**config.mk**
```make
export PLATFORM = asap7
export DESIGN_NAME = axi_sync_fifo_bank
export DESIGN_NICKNAME = d
export VERILOG_FILES = /design/src/rtl/axi_sdram_pkg.sv /design/src/rtl/sync_fifo_ch.sv /design/src/rtl/axi_sync_fifo_bank.sv
export SDC_FILE = /design/constraint.sdc
export NUM_CORES = 2
export LEC_CHECK = 0
export BUFFER_PORTS_ARGS = -buffer_cell BUFx2_ASAP7_75t_R
export CAP_MARGIN = 20
export CORE_UTILIZATION = 40
export CORNER = TC
export CTS_CLUSTER_DIAMETER = 25
export DETAILED_ROUTE_END_ITERATION = 16
export PLACE_DENSITY = 0.68
export SETUP_SLACK_MARGIN = 30.0
export SLEW_MARGIN = 5
export SYNTH_ARGS = -nofsm -noshare
export SYNTH_HDL_FRONTEND = slang
export SYNTH_SLANG_ARGS = --single-unit
export TNS_END_PERCENT = 30
```
**constraint.sdc**
```tcl
# times in ps, capacitances in fF
create_clock -name AXI_CLK -period 966 [get_ports AXI_CLK]
set_input_delay 48.3 -clock AXI_CLK [delete_from_list [all_inputs] [get_ports AXI_CLK]]
set_output_delay 48.3 -clock AXI_CLK [all_outputs]
set_load 5 [all_outputs]
```
**src/rtl/axi_sdram_pkg.sv**
```systemverilog
// Shared defaults and helpers for the synchronous FIFO bank.
package axi_sdram_pkg;

  localparam int unsigned DEF_WIDTH  = 32;
  localparam int unsigned DEF_DEPTH  = 16;
  localparam int unsigned DEF_NUM_CH = 4;

  // Occupancy ranges 0..depth inclusive, so one extra code is needed.
  function automatic int unsigned cnt_width(input int unsigned depth);
    return $clog2(depth + 1);
  endfunction

endpackage

```
**src/rtl/sync_fifo_ch.sv**
```systemverilog
// One independent FWFT FIFO channel with registered status flags and sticky errors.
module sync_fifo_ch
  import axi_sdram_pkg::*;
#(
  parameter int unsigned WIDTH  = DEF_WIDTH,
  parameter int unsigned DEPTH  = DEF_DEPTH,
  parameter int unsigned AF_LVL = DEPTH - 2,
  parameter int unsigned AE_LVL = 2,
  parameter int unsigned CW     = cnt_width(DEPTH)
) (
  input  logic             clk,
  input  logic             rst_n,
  input  logic             push,
  input  logic [WIDTH-1:0] wr_data,
  input  logic             pop,
  input  logic             flush,
  input  logic             err_clr,
  output logic [WIDTH-1:0] rd_data,
  output logic             full,
  output logic             empty,
  output logic             afull,
  output logic             aempty,
  output logic [CW-1:0]    count,
  output logic             ovf,
  output logic             udf
);

  localparam int unsigned PW = $clog2(DEPTH);
  localparam logic [CW-1:0] DEPTH_C = CW'(DEPTH);
  localparam logic [CW-1:0] AF_C    = CW'(AF_LVL);
  localparam logic [CW-1:0] AE_C    = CW'(AE_LVL);

  logic [WIDTH-1:0] mem [DEPTH];
  logic [PW-1:0]    wr_ptr;
  logic [PW-1:0]    rd_ptr;
  logic [PW-1:0]    rd_ptr_nxt;
  logic [CW-1:0]    count_nxt;
  logic [WIDTH-1:0] head_nxt;
  logic             push_ok;
  logic             pop_ok;
  logic             ovf_set;
  logic             udf_set;

  always_comb begin
    pop_ok     = pop && !empty;
    push_ok    = push && (!full || pop);
    ovf_set    = push && full && !pop;
    udf_set    = pop && empty;
    rd_ptr_nxt = rd_ptr + PW'(pop_ok);
    count_nxt  = count;
    case ({push_ok, pop_ok})
      2'b10:   count_nxt = count + 1'b1;
      2'b01:   count_nxt = count - 1'b1;
      default: count_nxt = count;
    endcase
    if (flush) count_nxt = '0;
    // The head register is preloaded with the next oldest word; when that
    // slot is the one being written this cycle, bypass straight from wr_data.
    head_nxt = rd_data;
    if (!flush && count_nxt != '0) begin
      if (push_ok && rd_ptr_nxt == wr_ptr) head_nxt = wr_data;
      else                                 head_nxt = mem[rd_ptr_nxt];
    end
  end

  always_ff @(posedge clk) begin
    if (rst_n && !flush && push_ok) mem[wr_ptr] <= wr_data;
  end

  always_ff @(posedge clk) begin
    if (!rst_n) begin
      wr_ptr  <= '0;
      rd_ptr  <= '0;
      count   <= '0;
      rd_data <= '0;
      full    <= 1'b0;
      empty   <= 1'b1;
      afull   <= (AF_LVL == 0);
      aempty  <= 1'b1;
      ovf     <= 1'b0;
      udf     <= 1'b0;
    end else begin
      if (flush) begin
        wr_ptr <= '0;
        rd_ptr <= '0;
      end else begin
        wr_ptr <= wr_ptr + PW'(push_ok);
        rd_ptr <= rd_ptr_nxt;
      end
      count   <= count_nxt;
      rd_data <= head_nxt;
      full    <= (count_nxt == DEPTH_C);
      empty   <= (count_nxt == '0);
      afull   <= (count_nxt >= AF_C);
      aempty  <= (count_nxt <= AE_C);
      ovf     <= ovf_set || (ovf && !err_clr);
      udf     <= udf_set || (udf && !err_clr);
    end
  end

endmodule

```
**src/rtl/axi_sync_fifo_bank.sv**
```systemverilog
// Bank of NUM_CH independent synchronous FWFT FIFOs sharing one clock.
module axi_sync_fifo_bank
  import axi_sdram_pkg::*;
#(
  parameter int unsigned WIDTH  = DEF_WIDTH,
  parameter int unsigned DEPTH  = DEF_DEPTH,
  parameter int unsigned NUM_CH = DEF_NUM_CH,
  parameter int unsigned AF_LVL = DEPTH - 2,
  parameter int unsigned AE_LVL = 2
) (
  input  logic                                 AXI_CLK,
  input  logic                                 ARESETn,
  input  logic [NUM_CH-1:0]                    PUSH,
  input  logic [NUM_CH*WIDTH-1:0]              WR_DATA,
  input  logic [NUM_CH-1:0]                    POP,
  output logic [NUM_CH*WIDTH-1:0]              RD_DATA,
  input  logic [NUM_CH-1:0]                    FLUSH,
  input  logic [NUM_CH-1:0]                    ERR_CLR,
  output logic [NUM_CH-1:0]                    FULL,
  output logic [NUM_CH-1:0]                    EMPTY,
  output logic [NUM_CH-1:0]                    AFULL,
  output logic [NUM_CH-1:0]                    AEMPTY,
  output logic [NUM_CH*cnt_width(DEPTH)-1:0]   COUNT,
  output logic [NUM_CH-1:0]                    OVF,
  output logic [NUM_CH-1:0]                    UDF
);

  localparam int unsigned CW = cnt_width(DEPTH);

  if (DEPTH < 2 || (DEPTH & (DEPTH - 1)) != 0) begin : g_bad_depth
    $error("axi_sync_fifo_bank: DEPTH must be a power of two >= 2");
  end
  if (AE_LVL >= AF_LVL) begin : g_bad_levels
    $error("axi_sync_fifo_bank: AE_LVL must be below AF_LVL");
  end
  if (NUM_CH < 1 || NUM_CH > 8) begin : g_bad_num_ch
    $error("axi_sync_fifo_bank: NUM_CH must be 1..8");
  end

  for (genvar c = 0; c < NUM_CH; c++) begin : g_ch
    sync_fifo_ch #(
      .WIDTH (WIDTH),
      .DEPTH (DEPTH),
      .AF_LVL(AF_LVL),
      .AE_LVL(AE_LVL),
      .CW    (CW)
    ) u_ch (
      .clk    (AXI_CLK),
      .rst_n  (ARESETn),
      .push   (PUSH[c]),
      .wr_data(WR_DATA[c*WIDTH +: WIDTH]),
      .pop    (POP[c]),
      .flush  (FLUSH[c]),
      .err_clr(ERR_CLR[c]),
      .rd_data(RD_DATA[c*WIDTH +: WIDTH]),
      .full   (FULL[c]),
      .empty  (EMPTY[c]),
      .afull  (AFULL[c]),
      .aempty (AEMPTY[c]),
      .count  (COUNT[c*CW +: CW]),
      .ovf    (OVF[c]),
      .udf    (UDF[c])
    );
  end

endmodule

```
Yosys cells after proc, flatten, opt, wreduce, memory -nomap -nowiden
Memories as Yosys holds them, arrays and structs flattened. A register that Yosys moved wholly into a read port is not among the register bits. Cells that the tools add are included.

Reduce and logical (&&, ||, !) cells: 88. $add $sub $neg: 16. $mul: 0. Shift-type cells: 0. Div/mod/pow operators: 0. Equal/unequal tests: 12. Order comparisons: 8. Bitwise logic cells: 1. Multiplexer cells: 16.

Operators by type and width (number): $logic_and 1x1->1 (40); $pmux 5 s2 (4); $add 4x1->4 (8); $logic_not 1->1 (24); $add 5x1->5 const B (4); $eq 5x5->1 const B (4); $ge 5x4->1 const B (4); $le 5x2->1 const B (4); $logic_not 5->1 (4); $mux 5 (4); $reduce_bool 5->1 (4); $sub 5x1->5 const B (4); $logic_or 1x1->1 (12); $eq 2x1->1 const B (4); $eq 2x2->1 const B (4); $mux 1 (8); $reduce_or 2->1 (4); $not 1->1 (1).

Memories: 4. Bits in latches: 0. Memory bits (writable): 2048. Memory bits (read-only): 0. Bits in registers: 76. Output and inout port bits: 172.

Memory list: g_ch[0].u_ch.mem (depth 16, width 32, rd ports 1, clocked after memory_dff 1, wr ports 1, line sync_fifo_ch.sv:33) `logic [WIDTH-1:0] mem [DEPTH];`; g_ch[1].u_ch.mem (depth 16, width 32, rd ports 1, clocked after memory_dff 1, wr ports 1, line sync_fifo_ch.sv:33); g_ch[2].u_ch.mem (depth 16, width 32, rd ports 1, clocked after memory_dff 1, wr ports 1, line sync_fifo_ch.sv:33); g_ch[3].u_ch.mem (depth 16, width 32, rd ports 1, clocked after memory_dff 1, wr ports 1, line sync_fifo_ch.sv:33).

Logic depth before layout (Yosys ltp)
Depth after elaboration: 8. Mapped depth: 15. Gate-level depth less buffers: 12.

By module
A second synthesis with hierarchy kept.

Cell total of the unflattened synthesis: 12537. Area, all modules: 1612.315 um^2.

By module, submodules not included: sync_fifo_ch at g_ch[0].u_ch ... (times used 2, seq. area each 164.171 um^2, area each 412.935 um^2, cells each 3184); sync_fifo_ch at g_ch[2].u_ch (times used 1, seq. area each 164.171 um^2, area each 415.690 um^2, cells each 3211); sync_fifo_ch at g_ch[3].u_ch (times used 1, seq. area each 164.171 um^2, area each 370.755 um^2, cells each 2958).

Worst setup path after synthesis
OpenSTA, ideal clock, no wires.

Kind: flip-flop to flip-flop. Start: reg g_ch[1].u_ch.empty. End: reg g_ch[1].u_ch.rd_data[11], read port of g_ch[1].u_ch.mem. Cell stages (with the launch flop): 16. Clock period less this slack: 509.9 ps. Setup time: 20.6 ps. Setup slack: 456.1 ps. Arrival time: 489.3 ps. Cells stage by stage: DFFHQNx1 > BUFx6f > AND2x2 > BUFx3 > BUFx2 > BUFx2 > AND2x2 > FAx1 > AND2x2 > AO32x1 > AND2x2 > AOI211x1 > AO211x2 > AND2x2 > BUFx2 > AO32x1.

Word-level cells in the longest chain between the ends: 7. Elaborated cells between the ends (all ways): 9.

Ends and longest elaborated chain: from (decl) (line sync_fifo_ch.sv:20) `output logic empty,`; from (signal assigned) (line sync_fifo_ch.sv:93) `empty <= (count_nxt == '0);`; $logic_not 1->1 * (line sync_fifo_ch.sv:45) `pop_ok = pop && !empty;`; $logic_and 1x1->1 * (line sync_fifo_ch.sv:45); $eq 2x1->1 / $eq 2x2->1 (equally long branches) (line sync_fifo_ch.sv:51) `case ({push_ok, pop_ok})`; $pmux 5 s2 (line sync_fifo_ch.sv:51); $mux 5 (line sync_fifo_ch.sv:56) `if (flush) count_nxt = '0;`; $reduce_bool 5->1 (line sync_fifo_ch.sv:60) `if (!flush && count_nxt != '0) begin`; $logic_and 1x1->1 (line sync_fifo_ch.sv:60); to (decl) (line sync_fifo_ch.sv:18) `output logic [WIDTH-1:0] rd_data,`.

Every way passes the cells marked *; elsewhere a longest branch is shown, timed or not. A chain may end at the register's enable or synchronous reset.

Worst setup path after layout
Start: reg g_ch[3].u_ch.rd_ptr[1]. End: reg g_ch[3].u_ch.rd_data[13], read port of g_ch[3].u_ch.mem.

Word-level cells in the longest chain between the ends: 1.

Ends and longest elaborated chain: from (decl) (line sync_fifo_ch.sv:35) `logic [PW-1:0] rd_ptr;`; from (signal assigned) (line sync_fifo_ch.sv:88) `rd_ptr <= rd_ptr_nxt;`; $add 4x1->4 (line sync_fifo_ch.sv:49) `rd_ptr_nxt = rd_ptr + PW'(pop_ok);`; to (decl) (line sync_fifo_ch.sv:18).

No other way between the ends.

==> reports/qor.csv <==
stage;metric;value;unit
global_route;use_m2;26.17;%
layout;fillers;19600;
global_route;overflow;0;
route;drt-wirelength-per-cell;2.885;µm
sta;min_period_over_period;68.77;%
global_route;grt_util_m3;21.71;%
synth;ys_ff_latch;2252;
clock_network;cts_max_path_buffers;4;
route;drc_errors;0;
synth;yosysUniqueCellTypes;48;
global_route;busiest_layer;M2;
die;core-area;4109;µm²
global_route;grt_use_total;10.56;%
clock_network;cts_setup_buffers;0;
power;p_total;6.670;mW
sta;finalMaxSlewViolations;227;
die;fp.dieW;66.27;µm
critical_path;r2r_cells;8;
place;dp.cells;13200;
critical_path;start_kind;register;
layout;num_antenna_cells;0;
power;ir_drop;0.002119;V
critical_path;cp-end-kind;register;
layout;final_nets;13450;
sta;relSlewSlack;-39.68;%
synth;synth_fp_nets;13430;
power;power_leakage;1710;nW
route;m3_length;19610;µm
route;ant_nets;0;
critical_path;path_cells;INVx6 -> AND4x2 -> XOR2x1 -> BUFx3 -> XNOR2x2 -> AND5x2 -> OR3x1 -> AO32x1;
sta;hold_ws;25.60;ps
layout;post-route-util;42.48;%
route;routed_wl;40710;µm
die;placementRows;237;
clock_network;clkTransAtPathRegs;20;ps
critical_path;slowest_delay;118;ps
sta;finClkSkew;14.41;ps
sta;max_freq;1505;MHz
run_status;status;finished, violations left;
synth;synth.avg_cell_area;0.1244;µm²
critical_path;critPathKind;register to register;
critical_path;crit_slowest_cell;DFFHQNx3;
route;wl_m2;15900;µm
place;io_buffers;317;
die;start_util;40.21;%
layout;fin_cells;14110;
clock_network;clock_latency;126;ps
layout;area_growth;5.637;%
synth;netlist_area;1652;µm²
sta;setup_viol;0;
route;dr_total_vias;119900;
sta;fin_tns_setup;0;ps
global_route;m4_usage;2.023;%
route;vias_per_cell;8.498;
clock_network;ctsHtreeMaxLevel;4;
clock_network;cts_tree;done;
clock_network;ctsRootBufferMaster;BUFx16f;
min_path;hold_class;input pin to register;
clock_network;cts_hold_buf;671;
run_status;violations;slew limit;
global_route;grt_pass1_vias;102800;
clock_network;cts_resized;0;
synth;ys_warn_count;1;
critical_path;worst-path-max-fanout;96;
power;powerDensity;3822;nW/µm²
sta;report.final.hold_viol_count;0;
route;first_iter_violations;3104;
critical_path;required;1072;ps
die;dieHeight;66.27;µm
clock_network;cts_buffers;136;
layout;drive_gt1_share;24.45;%
synth;syn_inst;13280;
sta;worst_slew_pin_slew;447.0;ps
run;maxCapViolCount;0;
die;dieArea;4391;µm²
global_route;grt_pass1_wl;59690;µm
clock_network;clock_sinks;2252;
critical_path;arrival;770;ps
sta;period_minus_slack;664.3;ps
global_route;grt_max_degree;192;
die;ioPinCount;318;
place;place_congestion;0.5661;
place;hpwl;22380;µm
sta;rsz0062_at_grt;false;
synth;ys_seq_area_share;39.75;%
route;dr.pass1.iters;6;
min_path;hold_depth;5;
route;routed-wl-m4;4434;µm
==> critical path: cells and delay by family, from the launching register on <==
family | cells | cell delay [ps]
flops | 1 | 118
buf+inv | 2 | 165
simple gates | 3 | 215
compound gates | 1 | 24
xor+xnor | 2 | 82
==> routing by layer <==
layer / share of wire, % / vias to the layer above
M7: 0.0025 / -
M3: 48 / 7393
M4: 11 / 688
M5: 1.9 / 6
M1: - / 45320
M2: 39 / 66520
M6: 0.042 / 4
==> cell type report <==
cell class,instances,area (µm²),share of cell area [%]
multi-input combinational,8764,857.1,49.11
clock inverter,34,7.334,0.4202
clock buffer,204,70.48,4.038
inverter,994,43.68,2.503
sequential,2252,656.8,37.64
timing repair buffer,1152,88.95,5.097
tap,713,20.79,1.191
==> power breakdown <==
part           internal [mW]  switching [mW]
combinational          0.450           0.411
clock                   1.65            1.08
sequential              2.97           0.105
==> registers in the layout, summed over array words and instances (netlist names) <==
register	count
g_ch.u_ch.mem	2048
g_ch.u_ch.afull	4
g_ch.u_ch.rd_ptr	16
g_ch.u_ch.udf	4
g_ch.u_ch.rd_data	128
g_ch.u_ch.empty	4
g_ch.u_ch.ovf	4
g_ch.u_ch.count	20
g_ch.u_ch.wr_ptr	16
g_ch.u_ch.aempty	4
g_ch.u_ch.full	4
==> cells in the final DEF (no fill, tap or decap), types with 151 or more instances in the layout <==
cell type / instances
OR3x1: 509
OA21x2: 207
BUFx2: 1001
AO22x1: 151
INVx1: 987
OA211x2: 1057
OAI22x1: 196
AO221x1: 181
NAND2x1: 1219
AO21x1: 2192
AND2x2: 259
DFFHQNx1: 2246
NOR2x1: 2035
==> metrics by stage <==
| step | area [µm²] | setup slack (ps) |
|---|---|---|
| after CTS | 1744 | 318.7 |
| after floorplan | 1652 | 456.1 |
| after global placement | 1618 | 323.6 |
| after detailed placement | 1618 | 316.7 |
| after global routing | 1745 | 288.8 |
| final | 1745 | 301.7 |
==> cell usage after synthesis (all sizes together) <==
library cell  count  share of area, %
OAI22           196               1.7
AOI221            3             0.037
AND3            113              0.60
OR4              13             0.081
DFFHQN         2252                40
NAND3             4             0.039
OAI21             7             0.049
OA33             66              0.58
AO221           181               1.6
NOR3             13              0.13
XOR2              9             0.088
BUF            1272               5.7
AOI22            10             0.088
AO211            19              0.27
AO32            120              0.85
OA21            207               1.3
NOR2           2036                11
INV             994               2.6
AND2            262               1.4
OA211          1057               7.5
XNOR2            43              0.42
OR2             100              0.53
AOI21            25              0.18
OR5               5             0.035
FA                5             0.062
AND4             57              0.35
AO22            158               1.3
NAND2          1221               6.5
AO31              2             0.028
OR3             509               2.7
AO21           2192                12
AO33             32              0.28
AOI211           18              0.19
OA22             67              0.59
AND5             14              0.12
==> final timing paths <==
check | start | slack (ps) | end
worst max-delay path | g_ch[3].u_ch.rd_ptr[1]$_SDFF_PP0_ | 302 | g_ch[3].u_ch.rd_data[13]$_SDFFE_PN0P_
worst min-delay path | WR_DATA[126] | 26 | g_ch[3].u_ch.mem[15][30]$_DFFE_PP_
worst max register to register | g_ch[3].u_ch.rd_ptr[1]$_SDFF_PP0_ | 302 | g_ch[3].u_ch.rd_data[13]$_SDFFE_PN0P_
worst min register to register | g_ch[3].u_ch.rd_data[21]$_SDFFE_PN0P_ | 64 | g_ch[3].u_ch.rd_data[21]$_SDFFE_PN0P_
==> cell families (layout without fill, tap and decap cells) <==
logic type,after synthesis,after routing,synth area share [%]
buffers and inverters,2266,2384,8.369
XOR/XNOR,52,52,0.5092
adder cells (fa/ha/maj),5,5,0.06178
AND/OR/NAND/NOR,4347,4347,23.23
flip-flops,2252,2252,39.75
AO/OA/AOI/OAI,4360,4360,28.08
Note: power is estimated with default switching activity, not from simulation.
